### config.mk
export PLATFORM = ihp-sg13g2
export DESIGN_NAME = pwm_duty_uart_rx
export DESIGN_NICKNAME = d
export VERILOG_FILES = /design/src/rtl/pwm_duty_uart_rx.sv
export SDC_FILE = /design/constraint.sdc
export NUM_CORES = 1
export LEC_CHECK = 0
export BUFFER_PORTS_ARGS = -buffer_cell sg13g2_buf_2
export CAP_MARGIN = 15
export CORE_MARGIN = 22
export CORE_UTILIZATION = 57
export CTS_BUF_LIST = sg13g2_buf_4 sg13g2_buf_8 sg13g2_buf_16
export CTS_CLUSTER_SIZE = 4
export DETAILED_ROUTE_END_ITERATION = 8
export HOLD_SLACK_MARGIN = 0.1
export PLACE_DENSITY = 0.84
export SYNTH_ARGS = -nofsm -noshare
export SYNTH_HDL_FRONTEND = slang
export SYNTH_SLANG_ARGS = --single-unit
### constraint.sdc
create_clock -name clk_i -period 1.7 [get_ports clk_i]
set_clock_uncertainty 0.15 [all_clocks]
set_input_delay 0.17 -clock clk_i [delete_from_list [all_inputs] [get_ports clk_i]]
set_output_delay 0.17 -clock clk_i [all_outputs]
set_load 0.02 [all_outputs]
### src/rtl/pwm_duty_uart_rx.sv
// UART 8N1 receiver that holds the last correctly framed byte as a PWM duty value.
// The line is oversampled 16x. The start bit is verified at its middle, and every
// later bit is sampled 16 ticks after the previous sample point.
module pwm_duty_uart_rx #(
  parameter int unsigned CLK_HZ   = 10_000_000,
  parameter int unsigned BAUD     = 9600,
  parameter logic [7:0]  DUTY_RST = 8'h00
) (
  input  logic       clk_i,
  input  logic       rst_i,
  input  logic       rx_i,
  output logic [7:0] duty_o,
  output logic       duty_valid_o,
  output logic       frame_err_o,
  output logic       busy_o
);

  // Oversampling divider; must be at least 2 so that IDLE never sees a tick.
  localparam int unsigned DIV = CLK_HZ / (16 * BAUD);
  localparam int unsigned PCW = (DIV > 1) ? $clog2(DIV) : 1;
  localparam logic [PCW-1:0] PC_MAX = PCW'(DIV - 1);

  typedef enum logic [2:0] {
    S_IDLE,
    S_START,
    S_DATA,
    S_STOP,
    S_WAIT_IDLE
  } state_t;

  logic           rx_meta_q;
  logic           rxs_q;
  state_t         state_q, state_d;
  logic [PCW-1:0] pc_q, pc_d;
  logic [3:0]     s_q, s_d;
  logic [2:0]     b_q, b_d;
  logic [7:0]     shift_q, shift_d;
  logic [7:0]     duty_q, duty_d;
  logic           valid_q, valid_d;
  logic           err_q, err_d;
  logic           busy_q, busy_d;
  logic           tick;

  assign tick = (pc_q == PC_MAX);

  // Next-state logic: prescaler, sample counter, bit framing and duty capture.
  always_comb begin
    state_d = state_q;
    pc_d    = pc_q;
    s_d     = s_q;
    b_d     = b_q;
    shift_d = shift_q;
    duty_d  = duty_q;
    valid_d = 1'b0;
    err_d   = 1'b0;

    if (state_q == S_IDLE || state_q == S_WAIT_IDLE) begin
      pc_d = '0;
    end else if (tick) begin
      pc_d = '0;
    end else begin
      pc_d = pc_q + 1'b1;
    end

    if (tick) begin
      s_d = s_q + 4'd1;
    end

    case (state_q)
      S_IDLE: begin
        if (!rxs_q) begin
          state_d = S_START;
          s_d     = '0;
        end
      end
      S_START: begin
        if (tick && s_q == 4'd7) begin
          s_d = '0;
          if (!rxs_q) begin
            state_d = S_DATA;
            b_d     = '0;
          end else begin
            state_d = S_IDLE;
          end
        end
      end
      S_DATA: begin
        if (tick && s_q == 4'd15) begin
          shift_d = {rxs_q, shift_q[7:1]};
          b_d     = b_q + 3'd1;
          s_d     = '0;
          if (b_q == 3'd7) begin
            state_d = S_STOP;
          end
        end
      end
      S_STOP: begin
        if (tick && s_q == 4'd15) begin
          s_d = '0;
          if (rxs_q) begin
            duty_d  = shift_q;
            valid_d = 1'b1;
            state_d = S_IDLE;
          end else begin
            err_d   = 1'b1;
            state_d = S_WAIT_IDLE;
          end
        end
      end
      S_WAIT_IDLE: begin
        if (rxs_q) begin
          state_d = S_IDLE;
          s_d     = '0;
        end
      end
      default: begin
        state_d = S_IDLE;
        s_d     = '0;
      end
    endcase

    busy_d = (state_d != S_IDLE);
  end

  // Synchronizer and all receiver state; reset aborts any frame in flight.
  always_ff @(posedge clk_i or posedge rst_i) begin
    if (rst_i) begin
      rx_meta_q <= 1'b1;
      rxs_q     <= 1'b1;
      state_q   <= S_IDLE;
      pc_q      <= '0;
      s_q       <= '0;
      b_q       <= '0;
      shift_q   <= '0;
      duty_q    <= DUTY_RST;
      valid_q   <= 1'b0;
      err_q     <= 1'b0;
      busy_q    <= 1'b0;
    end else begin
      rx_meta_q <= rx_i;
      rxs_q     <= rx_meta_q;
      state_q   <= state_d;
      pc_q      <= pc_d;
      s_q       <= s_d;
      b_q       <= b_d;
      shift_q   <= shift_d;
      duty_q    <= duty_d;
      valid_q   <= valid_d;
      err_q     <= err_d;
      busy_q    <= busy_d;
    end
  end

  assign duty_o       = duty_q;
  assign duty_valid_o = valid_q;
  assign frame_err_o  = err_q;
  assign busy_o       = busy_q;

endmodule

==> results.toml, run 1 <==
[synthesis]
synth_area_leaders = "dfrbpq_1, mux2_1, nor2_1"
synth_cells = 143
ys_types = 27
yosys.area.top_type_share_pct = 61.7
ys_ff_latch = 38
syn_area_um2 = 3020
syn_nets = 146
yosysWarnings = 1
synth_ff_type = "dfrbpq_1"
ys_seq_area_share_pct = 61.7
yosys.area.top_type = "dfrbpq_1"
syn_avg_cell_area_um2 = 21.1

[cts]
clock-sinks = 38
postCtsSetupRepairBufs = 0
clkLatencyLatePin_ns = 0.22
root_buffer = "buf_4"
clockBufferDepth = 2
cts_hold_buf = 2
cts.clk_slew.worst_paths_ns = 0.04
clock_tree.htree_level_count = 3
cts_resized = 0
cts_inserted_buffers = 9
cts_tree = "done"

[floorplanning]
die_w_um = 117
pin_count = 14
dieArea_um2 = 13600
die-height_um = 117
taps = 0
coreArea_um2 = 5210
fp-row-count = 19
initial_utilization_pct = 58.0

[critical_path]
cp.required_ns = 1.65
slowest_delay_ns = 0.23
path_cells = "and3_1, nand4_1, nor3_2, and2_1, buf_1, mux2_1"
start_kind = "register"
crit_path_end_kind = "register"
crit_type = "register to register"
cp_max_fo = 7
cp.arrival_ns = 1.54
cpMaxStageDelayCell = "dfrbpq_1"

[final_layout]
fin_cells = 175
finalNetCount = 178
areaGrowthSynthToFinish_pct = 10.3
fillers = 227
layout-drive-gt1-share_pct = 16.6
diodes = 0
seqCellArea_um2 = 1860
multi_input_area_um2 = 1060

[placed_design]
dp_hpwl_um = 3180
port_buffers = 13
dp.cells = 162
routabilityCongestion = 0.518
place_worst_setup_slack_ns = 0.127

[global_routing]
antenna_found_initial = 0
grt_pass1_wl_um = 7030
grt_overflow_total = 0
grt_max_degree = 9
grt_pass1_vias = 1081
grt_usage_pct = 4.73

[routing]
drtPass1Iterations = 4
ant_nets = 0
drc = 0
wl_um = 4320
wl_per_cell_um = 24.7
first_iter_violations = 109
post_drt_via_cell_ratio = 6.38
vias = 1116

[worst_hold_path]
hold_class = "input pin to asynchronous set/reset pin"

[status]
status = "finished clean"

[power]
p_per_area_nw_per_um2 = 549
ir_drop_uv = 2120
p_leak_nw = 140

[timing]
worst_slack_ns = 0.106
period_share_pct = 93.8
setup_tns_ns = 0
drv_fanout = 0
rsz0062_at_grt = "no"
finalCriticalPeriod_ns = 1.59
hold_violations = 0
relSlewSlack_pct = 86.8
max_freq_mhz = 627
slew_viol_final = 0
worstMarginPinSlew_ns = 0.332
final-setup-viol-count = 0

[run]
cap_violations = 0
==> kinds of logic after synthesis <==
| logic type | count (synthesis) | synth area share [%] |
|---|---|---|
| simple gates | 58 | 17.7 |
| flops | 38 | 61.7 |
| mux | 16 | 9.62 |
| buf+inv | 12 | 3.19 |
| xor+xnor | 10 | 4.81 |
| compound gates | 9 | 3.00 |
==> where the power goes <==
part	switching (mW)	internal, mW
sequential	0.0408	1.28
combinational	0.0620	0.0513
clock	0.198	0.197
==> layout make-up <==
type | instances | share of cell area (%)
Clock buffer | 9 | 3.92
Clock inverter | 2 | 0.327
Inverter | 9 | 1.47
Multi-Input combinational cell | 93 | 31.9
Sequential cell | 38 | 55.9
Timing Repair Buffer | 24 | 6.54
==> sequential cells by signal, summed over array words and instances (netlist names) <==
register and count:
duty_o 8, shift_q 8, pc_q 7, s_q 4
b_q 3, state_q 3, busy_o 1, duty_valid_o 1
frame_err_o 1, rx_meta_q 1, rxs_q 1
==> Yosys cell counts, types with 3 or more instances <==
master	count
a21oi_1	3
nand4_1	5
xnor2_1	6
nor2_1	17
nor3_2	3
and2_1	5
o21ai_1	3
mux2_1	16
xor2_1	4
inv_1	9
dfrbpq_1	38
nand2_1	9
nand2b_1	4
nor2b_1	3
==> final timing paths <==
path | cells after the start | slack (ns) | to | from
min in group clk_i | 1 | 0.17 | duty_o[3]$_DFFE_PP0P_ | duty_o[3]$_DFFE_PP0P_
setup reg to reg | 6 | 0.11 | duty_o[7]$_DFFE_PP0P_ | s_q[0]$_DFF_PP0_
max in group asynchronous | 4 | 0.79 | pc_q[6]$_DFF_PP0_ | rst_i
hold / removal | 2 | 0.14 | duty_o[5]$_DFFE_PP0P_ | rst_i
hold reg to reg | 1 | 0.17 | duty_o[3]$_DFFE_PP0P_ | duty_o[3]$_DFFE_PP0P_
setup / recovery | 6 | 0.11 | duty_o[7]$_DFFE_PP0P_ | s_q[0]$_DFF_PP0_
==> critical path: cells and delay by family (launching register included) <==
| kind | cells | cell delay [ns] |
|---|---|---|
| buf+inv | 1 | 0.20 |
| simple gates | 4 | 0.70 |
| mux | 1 | 0.20 |
| flops | 1 | 0.23 |
==> cell usage in the layout (no fill, tap or decap), drive strengths merged <==
cell          n
or2           2
nor2         18
a22oi         2
dlygate4sd3   2
mux2         16
a221oi        1
nand2b        4
nand3         2
nand2         9
xnor2         6
and2          5
nor3          4
a21oi         3
dfrbpq       38
nor2b         4
o21ai         3
or3           3
nand4         5
inv          11
and3          2
xor2          4
buf          31
==> per-stage QoR <==
| step | power (mW) | utilization (%) | hold slack, ns | area, µm² |
|---|---|---|---|---|
| floorplan | 1.41 | - | 0.0336 | 3020 |
| global placement | 1.43 | 60.6 | 0.0370 | 3160 |
| detailed placement | 1.44 | 60.6 | 0.0342 | 3160 |
| CTS | 1.83 | 64.0 | 0.135 | 3330 |
| global route | 1.89 | 64.0 | 0.136 | 3330 |
| finish | 1.83 | 64.0 | 0.143 | 3330 |
==> layer usage <==
| layer | track usage, % | share of wire, % | routed length (µm) |
|---|---|---|---|
| Metal5 | 0 | 0.14 | 6 |
| Metal2 | 12.6 | 53 | 2310 |
| Metal3 | 7.06 | 43 | 1870 |
| Metal4 | 0 | 3.1 | 136 |
(Power assumes the default switching activity.)
==> inputs of run 2 (changes only) <==
Settings changed: ABC_AREA set to 1.
==> run 2 against run 1 <==
Net effect:
- critical path type unchanged
- non-clock buffer count is 4 higher
- worst hold slack got worse by 0.025 ns
- total power shrank 0.30%
- first-iteration DRC count fell by 45%
- critical path depth up 3
- sequential share of layout area shrank 0.42 points
- sequential power about the same
- synthesized cell count up 27%
- largest power group unchanged
- utilization rose by 0.49 points
==> results.toml, run 2 <==
[timing]
max_freq_mhz = 666
fin_hold_ws_ns = 0.117
slew_viol_final = 0
rsz0062_at_grt = "no"
period_share_pct = 88.4
final-setup-viol-count = 0
finalCriticalPeriod_ns = 1.50
setup_tns_ns = 0
hold_violations = 0
worstMarginPinSlew_ns = 0.226
drv_fanout = 0
relSlewSlack_pct = 91.0

[synthesis]
synth_common_cells = "dfrbpq_1, inv_1, nand2_1"
ys_types = 19
syn_nets = 184
yosys.area.top_type = "dfrbpq_1"
syn_avg_cell_area_um2 = 16.7
yosysWarnings = 1
synthMostInstantiatedCell = "dfrbpq_1"
synth_area_leaders = "dfrbpq_1, nand2_1, o21ai_1"
synth_ff_type = "dfrbpq_1"
ys_ff_latch = 38
ys_seq_area_share_pct = 61.4
syn_area_um2 = 3030
synth_cells = 181
yosys.area.top_type_share_pct = 61.4

[critical_path]
r2r_slack_ns = 0.20
r2r_start = "pc_q[0]$_DFF_PP0_"
r2r_end = "shift_q[2]$_DFFE_PP0P_"
crit_path_end_kind = "register"
cp_max_fo = 8
start_kind = "register"
endpoint = "shift_q[2]$_DFFE_PP0P_"
cp.arrival_ns = 1.44
cp.required_ns = 1.63
startpoint = "pc_q[0]$_DFF_PP0_"
reg2reg_depth = 9
crit_type = "register to register"

[final_layout]
layout-drive-gt1-share_pct = 16.6
fin_util_pct = 64.5
final_cell_mix = "dfrbpq_1, inv_1, nand2_1"
fillers = 255
seqCellArea_um2 = 1860
areaGrowthSynthToFinish_pct = 10.8
fin_cells = 217
multi_input_area_um2 = 927
diodes = 0
final_common_cell = "dfrbpq_1"
finalNetCount = 220

[floorplanning]
taps = 0
die_w_um = 117
fp-row-count = 19
initial_utilization_pct = 58.2
die-height_um = 117
coreArea_um2 = 5210
pin_count = 14
dieArea_um2 = 13700

[routing]
drc = 0
post_drt_via_cell_ratio = 5.79
wl_per_cell_um = 20.7
wl_um = 4500
vias = 1257
ant_nets = 0
first_iter_violations = 60
drtPass1Iterations = 4

[cts]
clock_tree.htree_level_count = 3
cts_tree = "done"
cts.clk_slew.worst_paths_ns = 0.04
clock-sinks = 38
cts_resized = 0
root_buffer = "buf_4"
clkLatencyLatePin_ns = 0.22
cts_inserted_buffers = 9
clockBufferDepth = 2

[placed_design]
dp.cells = 202
routabilityCongestion = 0.485
dp_hpwl_um = 3410
port_buffers = 13

[power]
combPwrFrac_pct = 6.3
p_leak_nw = 133
seqPwrFrac_pct = 72.3
p_per_area_nw_per_um2 = 543
pwr-share-clk_pct = 21.4
ir_drop_uv = 3510
p_sw_mw = 0.294
p_int_mw = 1.53
p_sw_share_pct = 16.1
report.power.total_mw = 1.82

[global_routing]
grt_max_degree = 9
grt_overflow_total = 0
antenna_found_initial = 0
grt_usage_pct = 4.89
grt_pass1_wl_um = 7440
grt_pass1_vias = 1247

[run]
cap_violations = 0

[status]
status = "finished clean"

[worst_hold_path]
hold_class = "input pin to asynchronous set/reset pin"
-- run 2: timing repair --
action	CTS	global route
setup buffers	0	2
hold buffers	2	0
hold endpoints to repair	2	0
setup endpoints to repair	0	8
-- run 2: metrics by stage --
step / worst slack, ns / instance area (µm²)
4_1_cts: 0.0941 / 3340
3_3_place_gp: 0.186 / 3170
2_1_floorplan: 0.386 / 3030
6_report: 0.198 / 3360
5_1_grt: 0.0608 / 3360
3_5_place_dp: 0.110 / 3170
-- run 2: worst min path at each step --
stage / endpoint / slack [ns] / startpoint / depth (start not counted)
5_1_grt: shift_q[4]$_DFFE_PP0P_ / 0.12 / rst_i / 2
3_3_place_gp: rxs_q$_DFF_PP1_ / 0.03 / rx_meta_q$_DFF_PP1_ / 0
2_1_floorplan: rxs_q$_DFF_PP1_ / 0.03 / rx_meta_q$_DFF_PP1_ / 0
6_report: shift_q[4]$_DFFE_PP0P_ / 0.12 / rst_i / 2
3_5_place_dp: rxs_q$_DFF_PP1_ / 0.04 / rx_meta_q$_DFF_PP1_ / 0
4_1_cts: shift_q[4]$_DFFE_PP0P_ / 0.12 / rst_i / 2
-- run 2: worst max-delay path: stages, from the launching register on --
cell	delay, ns
dfrbpq_1	0.20
nor2_2	0.09
nand2_2	0.08
nor3_2	0.12
nand4_1	0.17
buf_2	0.12
nor2_2	0.12
buf_1	0.20
nand2_1	0.08
o21ai_1	0.05
-- run 2: final cells by class --
| cell class | instances | area share (%) |
|---|---|---|
| multi-input cells | 108 | 27.6 |
| inverters | 32 | 5.35 |
| flip-flops and latches | 38 | 55.5 |
| clock buffers | 9 | 3.89 |
| clock inverters | 2 | 0.324 |
| repair buffers | 28 | 7.35 |
-- run 2: metal layers --
metal	wire length, µm	share of wire, %	global-route usage [%]
Metal2	2610	58	13.4
Metal3	1820	41	7.00
Metal4	65	1.4	0
Metal5	0	0	0
-- run 2: cells by family (layout without fill, tap and decap cells) --
| logic type | Yosys count | count (layout) | share of synthesized area [%] |
|---|---|---|---|
| simple gates | 85 | 85 | 23.7 |
| buf+inv | 35 | 71 | 7.96 |
| compound gates | 23 | 23 | 6.89 |
| flops | 38 | 38 | 61.4 |
-- run 2: power by group through the flow --
| stage | combinational (mW) | sequential (mW) | clock, mW |
|---|---|---|---|
| after floorplan | 0.0845 | 1.33 | 0 |
| after global placement | 0.106 | 1.33 | 0 |
| after detailed placement | 0.112 | 1.33 | 0 |
| after CTS | 0.116 | 1.32 | 0.401 |
| after global routing | 0.133 | 1.32 | 0.440 |
| final | 0.115 | 1.32 | 0.390 |
==> inputs of run 3 (changes only) <==
Settings changed: CORE_UTILIZATION 57 to 51, PLACE_DENSITY 0.84 to 0.76.
==> run 3 against run 2 <==
Net effect:
- critical path type unchanged
- count of clock-buffer cells in the layout unchanged
- total power decreased by 0.34%
- utilization decreased by 6.9 points
- critical endpoint is now shift_q[7]$_DFFE_PP0P_
- non-clock buffer count decreased by 2
- final cell count decreased by 0.92%
- sequential power about the same
- die area increased by 7.3%
- design area decreased by 0.43%
==> results.toml, run 3 (synthesized netlist as in run 2, its figures left out) <==
[status]
status = "finished clean"

[timing]
relSlewSlack_pct = 90.5
worstMarginPinSlew_ns = 0.239
max_freq_mhz = 651
slew_viol_final = 0
setup_tns_ns = 0
final-setup-viol-count = 0
finalCriticalPeriod_ns = 1.54
worst_slack_ns = 0.165
rsz0062_at_grt = "no"
period_share_pct = 90.3
drv_fanout = 0
hold_violations = 0

[routing]
drc = 0
drtPass1Iterations = 4
wl_per_cell_um = 19.6
wl_um = 4220
first_iter_violations = 52
post_drt_via_cell_ratio = 5.66
vias = 1216
ant_nets = 0

[cts]
root_buffer = "buf_4"
clock_tree.htree_level_count = 3
cts.clk_slew.worst_paths_ns = 0.04
cts_resized = 0
cts_tree = "done"
clockBufferDepth = 2
cts_inserted_buffers = 9
postCtsSetupRepairBufs = 0
clock-sinks = 38
clkLatencyLatePin_ns = 0.22

[critical_path]
cpMaxStageDelayCell = "nand4_1"
endpoint = "shift_q[7]$_DFFE_PP0P_"
r2r_slack_ns = 0.16
cp_max_fo = 8
crit_type = "register to register"
r2r_end = "shift_q[7]$_DFFE_PP0P_"
path_cells = "nor2_2, nand2_2, nor3_2, nand4_1, nor2_2, buf_1, nand2_1, o21ai_1"
slowest_delay_ns = 0.25
r2r_start = "pc_q[0]$_DFF_PP0_"
critical_path.most_common_cell = "nor2_2"
crit_path_end_kind = "register"
start_kind = "register"
cp.arrival_ns = 1.48
reg2reg_depth = 8
cp.required_ns = 1.64
startpoint = "pc_q[0]$_DFF_PP0_"

[final_layout]
seqCellArea_um2 = 1860
diodes = 0
final_common_cell = "dfrbpq_1"
multi_input_area_um2 = 927
fin_util_pct = 57.6
finalNetCount = 218
areaGrowthSynthToFinish_pct = 10.3
final_cell_mix = "dfrbpq_1, inv_1, nand2_1"
layout-drive-gt1-share_pct = 16.7
fin_cells = 215
fillers = 318

[run]
cap_violations = 0

[placed_design]
dp.cells = 202
routabilityCongestion = 0.463
place_worst_setup_slack_ns = 0.185
port_buffers = 13
dp_hpwl_um = 3310

[worst_hold_path]
min_from = "pc_q[0]$_DFF_PP0_"
hold_class = "register to register"

[global_routing]
antenna_found_initial = 0
grt_usage_pct = 4.55
grt_max_degree = 9
grt_pass1_vias = 1244
grt_overflow_total = 0
grt_pass1_wl_um = 7120

[floorplanning]
initial_utilization_pct = 52.2
taps = 0
dieArea_um2 = 14700
coreArea_um2 = 5810
die-height_um = 121
fp-row-count = 20
pin_count = 14
die_w_um = 121

[power]
p_per_area_nw_per_um2 = 543
ir_drop_uv = 3040
p_leak_nw = 168
## run 3: worst min path at each step
stage,to,slack (ns),cells after the start
floorplan,rxs_q$_DFF_PP1_,0.03,0
global placement,rxs_q$_DFF_PP1_,0.03,0
detailed placement,rxs_q$_DFF_PP1_,0.05,0
CTS,pc_q[0]$_DFF_PP0_,0.14,1
global route,shift_q[1]$_DFFE_PP0P_,0.16,3
finish,pc_q[0]$_DFF_PP0_,0.13,1
## run 3: final cells by class
cell class / instances / share of cell area [%]
Multi-Input combinational cell: 108 / 27.7
Timing Repair Buffer: 26 / 6.95
Inverter: 32 / 5.37
Clock buffer: 9 / 3.91
Sequential cell: 38 / 55.7
Clock inverter: 2 / 0.326
## run 3: where the power goes
part | internal (mW) | switching [mW] | total [mW]
clock | 0.197 | 0.190 | 0.387
sequential | 1.29 | 0.0284 | 1.32
combinational | 0.0443 | 0.0693 | 0.114
total | 1.53 | 0.287 | 1.82
## run 3: stage by stage
step	hold slack, ns	power, mW	cell area (µm²)
after global placement	0.0340	1.43	3170
after CTS	0.137	1.83	3340
final	0.134	1.82	3340
after floorplan	0.0336	1.41	3030
after detailed placement	0.0494	1.44	3170
after global routing	0.156	1.88	3340
## run 3: worst max-delay path, delay by kind of cell (launching register included)
| kind | cells | cell delay (ns) |
|---|---|---|
| AND/OR/NAND/NOR | 6 | 0.83 |
| flip-flops | 1 | 0.20 |
| AO/OA/AOI/OAI | 1 | 0.04 |
| buffers and inverters | 1 | 0.19 |
## run 3: routing by layer
metal | routed length [µm] | global-route usage, % | vias to the layer above
Metal2 | 2420 | 12.9 | 530
Metal4 | 108 | 0 | 0
Metal3 | 1690 | 6.23 | 14
Metal5 | 0 | 0 | -
Metal1 | - | - | 672
## run 3: what timing repair did
action / CTS / global route
endpoints found under the hold margin: 2 / 0
endpoints found under the setup margin: 0 / 0
hold buffers: 2 / 0
